===== config.mk =====
export PLATFORM = asap7
export DESIGN_NAME = init_reset_sequencer
export DESIGN_NICKNAME = d
export VERILOG_FILES = /design/src/rtl/init_reset_sequencer.sv
export SDC_FILE = /design/constraint.sdc
export NUM_CORES = 1
export LEC_CHECK = 0
export BUFFER_PORTS_ARGS = -buffer_cell BUFx2_ASAP7_75t_R
export CAP_MARGIN = 30
export CORE_ASPECT_RATIO = 1.1
export CORE_MARGIN = 0.5
export CORE_UTILIZATION = 60
export CORNER = WC
export CTS_CLUSTER_DIAMETER = 25
export DETAILED_ROUTE_END_ITERATION = 16
export GPL_TIMING_DRIVEN = 0
export PLACE_DENSITY = 0.89
export SYNTH_ARGS = -nofsm -noshare
export SYNTH_HDL_FRONTEND = slang
export SYNTH_SLANG_ARGS = --single-unit
export TNS_END_PERCENT = 20

===== constraint.sdc =====
# times in ps, capacitances in fF
create_clock -name CLK -period 690 [get_ports CLK]
set_input_delay 34.5 -clock CLK [delete_from_list [all_inputs] [get_ports CLK]]
set_output_delay 34.5 -clock CLK [all_outputs]
set_load 2 [all_outputs]

===== src/rtl/init_reset_sequencer.sv =====
// init_reset_sequencer
// Watches the init-monitor status (device init, I/O bank calibration,
// transceiver init), the fabric PLL lock and an external reset request.
// When every enabled prerequisite has held for FILTER_CYCLES, it releases
// NUM_STAGES fabric reset domains in order, spaced STAGE_DELAY cycles
// apart. A prerequisite loss or a software restart re-asserts every domain
// reset and re-runs the sequence.
//
// Ports:
//   CLK                system clock
//   RESETN             synchronous active-low reset
//   EXT_RST_N          external reset request, active low (asynchronous)
//   DEVICE_INIT_DONE   device initialisation complete (asynchronous)
//   BANK_CALIB_STATUS  bank 7/8/9 calibration done, bit0 = bank 7
//   XCVR_INIT_DONE     transceiver initialisation complete (asynchronous)
//   PLL_LOCK           fabric PLL locked (asynchronous)
//   SW_RST_REQ         single-cycle restart pulse, synchronous to CLK
//   RST_N              per-domain reset, active low, bit0 released first
//   SEQ_DONE           all stages released and settled
//   TIMEOUT_ERR        sticky: prerequisites not met within TIMEOUT_CYCLES
//   LOSS_CNT           saturating count of prerequisite losses after release
//   STATE              0 WAIT, 1 FILTER, 2 RELEASE, 3 RUN
module init_reset_sequencer #(
  parameter int unsigned NUM_STAGES     = 4,
  parameter int unsigned STAGE_DELAY    = 16,
  parameter int unsigned FILTER_CYCLES  = 8,
  parameter int unsigned TIMEOUT_CYCLES = 65535,
  parameter int unsigned CNT_W          = 16,
  parameter logic [2:0]  BANK_MASK      = 3'b111,
  parameter bit          USE_XCVR       = 1'b1
) (
  input  logic                  CLK,
  input  logic                  RESETN,
  input  logic                  EXT_RST_N,
  input  logic                  DEVICE_INIT_DONE,
  input  logic [2:0]            BANK_CALIB_STATUS,
  input  logic                  XCVR_INIT_DONE,
  input  logic                  PLL_LOCK,
  input  logic                  SW_RST_REQ,
  output logic [NUM_STAGES-1:0] RST_N,
  output logic                  SEQ_DONE,
  output logic                  TIMEOUT_ERR,
  output logic [7:0]            LOSS_CNT,
  output logic [1:0]            STATE
);

  localparam int unsigned SYNC_W = 7;
  localparam int unsigned LOSS_W = 8;

  localparam logic [CNT_W-1:0] FILT_LIM  = CNT_W'(FILTER_CYCLES);
  localparam logic [CNT_W-1:0] STAGE_LIM = CNT_W'(STAGE_DELAY);
  localparam logic [CNT_W-1:0] TOUT_LIM  = CNT_W'(TIMEOUT_CYCLES);
  // A one-cycle filter is already satisfied by the cycle that leaves WAIT.
  localparam bit FAST_FILT = (FILTER_CYCLES <= 1);

  typedef enum logic [1:0] {
    ST_WAIT    = 2'd0,
    ST_FILTER  = 2'd1,
    ST_RELEASE = 2'd2,
    ST_RUN     = 2'd3
  } state_t;

  // Two-flop synchronisers for all asynchronous status inputs.
  logic [SYNC_W-1:0] raw_c;
  logic [SYNC_W-1:0] meta_q;
  logic [SYNC_W-1:0] sync_q;

  assign raw_c = {EXT_RST_N, DEVICE_INIT_DONE, BANK_CALIB_STATUS,
                  XCVR_INIT_DONE, PLL_LOCK};

  always_ff @(posedge CLK) begin
    if (!RESETN) begin
      meta_q <= '0;
      sync_q <= '0;
    end else begin
      meta_q <= raw_c;
      sync_q <= meta_q;
    end
  end

  // All enabled prerequisites met this cycle.
  logic       ok_c;
  logic       ext_s;
  logic       dev_s;
  logic [2:0] bank_s;
  logic       xcvr_s;
  logic       pll_s;

  assign ext_s  = sync_q[6];
  assign dev_s  = sync_q[5];
  assign bank_s = sync_q[4:2];
  assign xcvr_s = sync_q[1];
  assign pll_s  = sync_q[0];
  assign ok_c   = ext_s & dev_s & pll_s & (&(bank_s | ~BANK_MASK))
                & (xcvr_s | ~USE_XCVR);

  state_t                  state_q, state_d;
  logic [NUM_STAGES-1:0]   rst_q, rst_d;
  logic                    done_q, done_d;
  logic                    err_q, err_d;
  logic [LOSS_W-1:0]       loss_q, loss_d;
  logic [CNT_W-1:0]        fcnt_q, fcnt_d;
  logic [CNT_W-1:0]        dly_q, dly_d;
  logic [CNT_W-1:0]        tcnt_q, tcnt_d;

  logic [CNT_W-1:0]        fcnt_inc_c;
  logic [CNT_W-1:0]        dly_inc_c;
  logic [CNT_W-1:0]        tcnt_inc_c;
  logic [LOSS_W-1:0]       loss_inc_c;
  logic                    restart_c;
  logic                    lost_c;

  assign fcnt_inc_c = fcnt_q + CNT_W'(1);
  assign dly_inc_c  = dly_q + CNT_W'(1);
  assign tcnt_inc_c = (tcnt_q >= TOUT_LIM) ? tcnt_q : tcnt_q + CNT_W'(1);
  assign loss_inc_c = (&loss_q) ? loss_q : loss_q + LOSS_W'(1);

  // State register and datapath registers.
  always_ff @(posedge CLK) begin
    if (!RESETN) begin
      state_q <= ST_WAIT;
      rst_q   <= '0;
      done_q  <= 1'b0;
      err_q   <= 1'b0;
      loss_q  <= '0;
      fcnt_q  <= '0;
      dly_q   <= '0;
      tcnt_q  <= '0;
    end else begin
      state_q <= state_d;
      rst_q   <= rst_d;
      done_q  <= done_d;
      err_q   <= err_d;
      loss_q  <= loss_d;
      fcnt_q  <= fcnt_d;
      dly_q   <= dly_d;
      tcnt_q  <= tcnt_d;
    end
  end

  // Next-state and next-output logic.
  always_comb begin
    state_d   = state_q;
    rst_d     = rst_q;
    done_d    = done_q;
    err_d     = err_q;
    loss_d    = loss_q;
    fcnt_d    = fcnt_q;
    dly_d     = dly_q;
    tcnt_d    = tcnt_q;
    restart_c = 1'b0;
    lost_c    = 1'b0;

    case (state_q)
      ST_WAIT: begin
        rst_d  = '0;
        done_d = 1'b0;
        dly_d  = '0;
        tcnt_d = tcnt_inc_c;
        if (ok_c) begin
          if (FAST_FILT) begin
            state_d = ST_RELEASE;
            rst_d   = NUM_STAGES'(1);
            tcnt_d  = '0;
          end else begin
            state_d = ST_FILTER;
            fcnt_d  = CNT_W'(1);
          end
        end
      end

      ST_FILTER: begin
        tcnt_d = tcnt_inc_c;
        if (SW_RST_REQ) begin
          restart_c = 1'b1;
        end else if (!ok_c) begin
          state_d = ST_WAIT;
          fcnt_d  = '0;
        end else if (fcnt_inc_c >= FILT_LIM) begin
          state_d = ST_RELEASE;
          rst_d   = NUM_STAGES'(1);
          fcnt_d  = '0;
          dly_d   = '0;
          tcnt_d  = '0;
        end else begin
          fcnt_d = fcnt_inc_c;
        end
      end

      ST_RELEASE: begin
        if (!ok_c || SW_RST_REQ) begin
          restart_c = 1'b1;
          lost_c    = !ok_c;
        end else if (dly_inc_c >= STAGE_LIM) begin
          dly_d = '0;
          if (rst_q[NUM_STAGES-1]) begin
            state_d = ST_RUN;
            done_d  = 1'b1;
          end else begin
            // Release the next domain by shifting a one in from bit0.
            rst_d = NUM_STAGES'({rst_q, 1'b1});
          end
        end else begin
          dly_d = dly_inc_c;
        end
      end

      ST_RUN: begin
        rst_d  = '1;
        done_d = 1'b1;
        if (!ok_c || SW_RST_REQ) begin
          restart_c = 1'b1;
          lost_c    = !ok_c;
        end
      end

      default: begin
        restart_c = 1'b1;
      end
    endcase

    if (restart_c) begin
      state_d = ST_WAIT;
      rst_d   = '0;
      done_d  = 1'b0;
      fcnt_d  = '0;
      dly_d   = '0;
      tcnt_d  = '0;
    end

    // A loss coinciding with a software restart still counts once.
    if (lost_c) begin
      loss_d = loss_inc_c;
    end

    if (tcnt_d >= TOUT_LIM) begin
      err_d = 1'b1;
    end
  end

  assign RST_N       = rst_q;
  assign SEQ_DONE    = done_q;
  assign TIMEOUT_ERR = err_q;
  assign LOSS_CNT    = loss_q;
  assign STATE       = state_q;

endmodule


==> results.json, run 1 <==
{
  "worstHoldStart": "EXT_RST_N",
  "finalHoldViolations": 0,
  "ant_nets": 0,
  "min_to": "meta_q[6]",
  "synth_seq_cells": 53,
  "clock_latency_ps": 93,
  "vias": 2681,
  "dieWidth_um": 8.58,
  "synth.distinct_cells": 36,
  "pin_count": 26,
  "drive_above_1_share": 0.396,
  "cts_resized": 0,
  "timing.rr.end": "TIMEOUT_ERR",
  "netlist_area_sq_um": 38.0,
  "netlist_instances": 288,
  "required_ps": 764,
  "ir_worst_vdd_mv": 0.834,
  "hold_ws_ps": 7.61,
  "ys_async_sr_fraction": 0,
  "cellPowerDensity_nw_per_um2": 2630,
  "setup_viol": 0,
  "timing.slew.headroom": 0.635,
  "hpwl_um": 459,
  "synthSimpleGateAreaFrac": 0.312,
  "rsz0062_at_grt": "no",
  "die_area_sq_um": 80.2,
  "grt_max_degree": 20,
  "status": "completed",
  "fin_tns_setup_ps": 0,
  "tightest_slew_ps": 117,
  "port_buffers": 25,
  "initial_core_util": 0.624,
  "viasPerCell": 6.77,
  "finalCritPeriodShare": 0.725,
  "r2r-start": "STATE[1]",
  "wl_um": 642,
  "drt_iter0_markers": 30,
  "hp-class": "input pin to flop",
  "final_area_sq_um": 43.5,
  "crit_fanout": 10,
  "yosysWarnings": 1,
  "cap_viol_max_count": 0,
  "clockRootBuffer": "BUFx2",
  "cts_setup_buffers": 0,
  "grt_use_total": 0.102,
  "finClkSkew_ps": 12.1,
  "fillers": 310,
  "fp.dieH_um": 9.34,
  "placedCellCount": 373,
  "cellLeakagePower_nw": 565,
  "synth_compound_area_frac": 0.181,
  "criticalPathCategory": "flop to flop",
  "rows": 30,
  "r2r_setup_slack_ps": 190,
  "cp-end-kind": "flop",
  "cts_buffers": 5,
  "cts_hold_buf": 15,
  "slew_viol_final": 0,
  "utilization": 0.716,
  "period_minus_slack_ps": 500,
  "avgSynthCellArea_sq_um": 0.132,
  "first_pass_iters": 2,
  "cts_max_level": 2,
  "synth_adder_area_share": 0,
  "placed_area_sq_um": 41.5,
  "ys.flop_type": "DFFHQNx1",
  "reg2reg_depth": 7,
  "area_growth_pct": 14.7,
  "cts.clk_slew.worst_paths_ps": 84,
  "insertedDiodeCount": 0,
  "cp-startpoint": "STATE[1]",
  "routedWlPerCell_um": 1.62,
  "crit_arrival_ps": 574,
  "grt_overflow": 0,
  "clock-sinks": 53,
  "finalNonFillerCells": 396,
  "cts_tree": "built",
  "ys_seq_area_frac": 0.407,
  "nNetsFinal": 345,
  "synth_nets": 298,
  "synth_comb_area_leader": "simple AND/OR/NAND/NOR gates",
  "hold_path_depth": 4,
  "cp-start-kind": "flop",
  "cts_buffer_depth": 2,
  "place_congestion": 0.529,
  "synth_xor_area_frac": 0.0254,
  "fmax_mhz": 2000,
  "drc": 0,
  "first_global_vias": 2515,
  "grt_pass1_wl_um": 1070,
  "core_sq_um": 60.8
}
==> per-layer routing <==
metal | GRT usage | wire, um | share of wire | up-vias
M7 | 0 | 0 | 0 | -
M6 | 0 | 0 | 0 | 0
M5 | 0.0274 | 10 | 0.016 | 0
M4 | 0.0242 | 43 | 0.067 | 16
M3 | 0.222 | 336 | 0.52 | 116
M2 | 0.217 | 250 | 0.39 | 1458
M1 | - | - | - | 1091
==> worst max-delay path by stage <==
stage / to / slack [ps]
2_1_floorplan: TIMEOUT_ERR / 228
3_3_place_gp: TIMEOUT_ERR / 208
3_5_place_dp: TIMEOUT_ERR / 207
4_1_cts: TIMEOUT_ERR / 191
5_1_grt: TIMEOUT_ERR / 176
6_report: TIMEOUT_ERR / 190
==> logic make-up (layout without fill, tap and decap cells) <==
logic type / after synthesis / after routing
and+or+nand+nor: 125 / 125
DFF: 53 / 53
AOI/OAI and AO/OA: 55 / 55
xor gates and xnor gates: 6 / 6
buffers and inverters: 49 / 97
==> worst max-delay path, cell delays in order, from the launching register on <==
cell      delay, ps
DFFHQNx1        127
INVx2            49
BUFx3            54
OR5x2            89
NAND2x1          20
AND3x1           50
AND5x2           60
AO31x2           32
==> area by class of cell <==
| type | count | area [sq um] | area share |
|---|---|---|---|
| sequential | 53 | 15.5 | 0.355 |
| tap | 60 | 1.75 | 0.0402 |
| buffer | 14 | 1.24 | 0.0285 |
| clock buffer | 5 | 0.365 | 0.00838 |
| clock inverter | 3 | 0.539 | 0.0124 |
| inverter | 35 | 1.56 | 0.0358 |
| multi-input combinational | 186 | 19.7 | 0.453 |
| timing repair buffer | 40 | 2.92 | 0.0670 |
==> synth_stat cells (all sizes together), types with 9 or more instances <==
cell type | n | share of area
AND2 | 25 | 0.058
AND3 | 19 | 0.044
AND4 | 9 | 0.025
AO21 | 13 | 0.030
BUF | 14 | 0.033
DFFHQN | 53 | 0.41
INV | 35 | 0.041
NAND2 | 12 | 0.028
NOR2 | 11 | 0.025
OA21 | 11 | 0.030
OAI21 | 10 | 0.031
OR3 | 21 | 0.048
OR4 | 14 | 0.040
==> stage by stage <==
step | total power [mW] | setup WS (ps)
2_1_floorplan | 0.0798 | 228
3_3_place_gp | 0.0812 | 208
3_5_place_dp | 0.0813 | 207
4_1_cts | 0.114 | 191
5_1_grt | 0.117 | 176
6_report | 0.115 | 190
==> where the power goes <==
part / total, mW / switching [mW] / internal (mW) / leakage, nW
registers: 0.0730 / 0.000556 / 0.0723 / 137
logic: 0.00673 / 0.00292 / 0.00339 / 416
clock network: 0.0349 / 0.0256 / 0.00925 / 11.4
total: 0.115 / 0.0291 / 0.0849 / 565
==> state kept, by name, summed over array words and instances (netlist names) <==
signal       count
tcnt_q          16
RST_N            4
meta_q           7
LOSS_CNT         8
dly_q            4
SEQ_DONE         1
fcnt_q           3
sync_q           7
TIMEOUT_ERR      1
STATE            2
==> cells in the final DEF, fill, tap and decap left out, drive strengths merged <==
cell,instances
OA211,4
XNOR2,6
INV,37
OR2,7
DFFHQN,53
OR3,21
AND2,25
AOI211,2
OR5,4
OAI21,10
BUF,59
AOI21,3
AO22,1
AO31,3
NOR2,11
OA22,1
AND4,9
AOI22,2
AND5,2
CKINVDC,1
NOR3,1
NAND2,12
AO21,13
OR4,14
AND3,19
AOI221,5
OA21,11
No activity file was read; power rests on OpenSTA's default activity.
==> run 2, diff against run 1 <==
CORE_UTILIZATION = 58   (was 60)
PLACE_DENSITY = 0.87   (was 0.89)
clock period = 480 ps   (was 690 ps; I/O delays follow)
==> results.json, run 2 (synthesized netlist as in run 1, its figures left out) <==
{
  "status": "completed",
  "r2r_setup_slack_ps": 9,
  "criticalPathCategory": "flop to flop",
  "layout_commonest_cell": "BUFx2",
  "ant_nets": 0,
  "cellLeakagePower_nw": 606,
  "fmax_mhz": 2120,
  "first_pass_iters": 3,
  "viasPerCell": 6.63,
  "tightest_slew_ps": 120,
  "cap_viol_max_count": 0,
  "fin_tns_setup_ps": 0,
  "largest_reg_flops": 16,
  "grt_overflow": 0,
  "timing.rr.end": "TIMEOUT_ERR",
  "cts.clk_slew.worst_paths_ps": 76,
  "final_cell_mix": "BUFx2, DFFHQNx1, INVx1",
  "die_area_sq_um": 82.6,
  "grt_pass1_wl_um": 1090,
  "finalCritPeriodShare": 0.982,
  "routedWlPerCell_um": 1.63,
  "crit_end": "TIMEOUT_ERR",
  "vias": 2818,
  "insertedDiodeCount": 0,
  "finalHoldViolations": 0,
  "setup_viol": 0,
  "grt_max_degree": 18,
  "clock-sinks": 53,
  "drc": 0,
  "fillers": 309,
  "r2r-start": "tcnt_q[10]",
  "first_global_vias": 2569,
  "clock_latency_ps": 90,
  "period_minus_slack_ps": 471,
  "grt_use_total": 0.104,
  "rows": 31,
  "cp-start-kind": "flop",
  "crit_fanout": 6,
  "required_ps": 558,
  "cp-startpoint": "tcnt_q[10]",
  "place_congestion": 0.519,
  "drive_above_1_share": 0.446,
  "cts_tree": "built",
  "cp-end-kind": "flop",
  "nNetsFinal": 372,
  "largest-register": "tcnt_q",
  "hold_path_depth": 4,
  "final_area_sq_um": 45.7,
  "cellPowerDensity_nw_per_um2": 3650,
  "hpwl_um": 457,
  "drt_iter0_markers": 57,
  "pin_count": 26,
  "timing.slew.headroom": 0.624,
  "core_sq_um": 64.2,
  "clockRootBuffer": "BUFx2",
  "placed_area_sq_um": 41.6,
  "cts_buffer_depth": 2,
  "wl_um": 691,
  "cts_buffers": 5,
  "hp-class": "input pin to flop",
  "finClkSkew_ps": 10.5,
  "cts_max_level": 2,
  "crit_arrival_ps": 549,
  "fp.dieH_um": 9.48,
  "port_buffers": 25,
  "reg2reg_depth": 6,
  "slew_viol_final": 0,
  "ir_worst_vdd_mv": 1.36,
  "area_growth_pct": 20.4,
  "initial_core_util": 0.591,
  "dieWidth_um": 8.71
}
==> run 2: what timing repair did <==
| item | in CTS | in global routing |
|---|---|---|
| endpoints found under the hold margin | 14 | 7 |
| setup buffers | 8 | 13 |
| hold buffers | 15 | 7 |
| resized for setup | 2 | 1 |
| pin swaps | 0 | 8 |
| endpoints found under the setup margin | 1 | 1 |
| cloned | 0 | 0 |
==> run 2: worst min path at each step <==
stage | slack (ps) | end | start
6_report | 13 | tcnt_q[11] | RESETN
3_3_place_gp | 59 | meta_q[3] | BANK_CALIB_STATUS[1]
5_1_grt | 8 | tcnt_q[0] | SW_RST_REQ
3_5_place_dp | 60 | meta_q[1] | XCVR_INIT_DONE
2_1_floorplan | 34 | meta_q[0] | PLL_LOCK
4_1_cts | 1 | meta_q[1] | XCVR_INIT_DONE
==> run 2: power breakdown <==
group / leakage, nW / switching [mW] / internal (mW) / total (mW)
Sequential: 137 / 0.000666 / 0.104 / 0.105
Combinational: 456 / 0.00464 / 0.00557 / 0.0107
Clock: 11.9 / 0.0337 / 0.0176 / 0.0513
Total: 606 / 0.0390 / 0.127 / 0.167
==> run 2: layout make-up <==
cell class                      instances  area (sq um)  area share
Multi-Input combinational cell        186          19.7       0.432
Sequential cell                        53          15.5       0.338
Timing Repair Buffer                   68          4.96       0.108
Tap cell                               62          1.81      0.0396
Inverter                               35          1.56      0.0341
Buffer                                 13          1.22      0.0268
Clock buffer                            6         0.569      0.0124
Clock inverter                          2         0.394     0.00862
==> run 2: critical path, stage by stage, from the launching register on <==
cell	delay (ps)
DFFHQNx1	114
OR4x2	89
OR4x2	87
AOI211x1	37
AND4x1	54
AND3x1	45
AO31x2	33
==> run 2: metal layers <==
metal  up-vias  wire length (um)  global-route usage
M1        1145                 -                   -
M2        1500               250               0.210
M3         155               369               0.238
M4          18                59              0.0252
M5           0                12              0.0257
M6           0                 0                   0
M7           -                 0                   0
==> run 2: metrics by stage <==
step / hold slack [ps] / instances / utilization / setup WS [ps] / total power, mW
2_1_floorplan: 33.6 / 288 / - / 18.0 / 0.115
3_3_place_gp: 59.4 / 375 / 0.648 / -0.912 / 0.116
3_5_place_dp: 59.6 / 375 / 0.648 / -1.60 / 0.117
4_1_cts: 0.979 / 406 / 0.690 / 1.37 / 0.165
5_1_grt: 8.30 / 425 / 0.712 / -2.59 / 0.170
6_report: 12.6 / 425 / 0.712 / 8.63 / 0.167
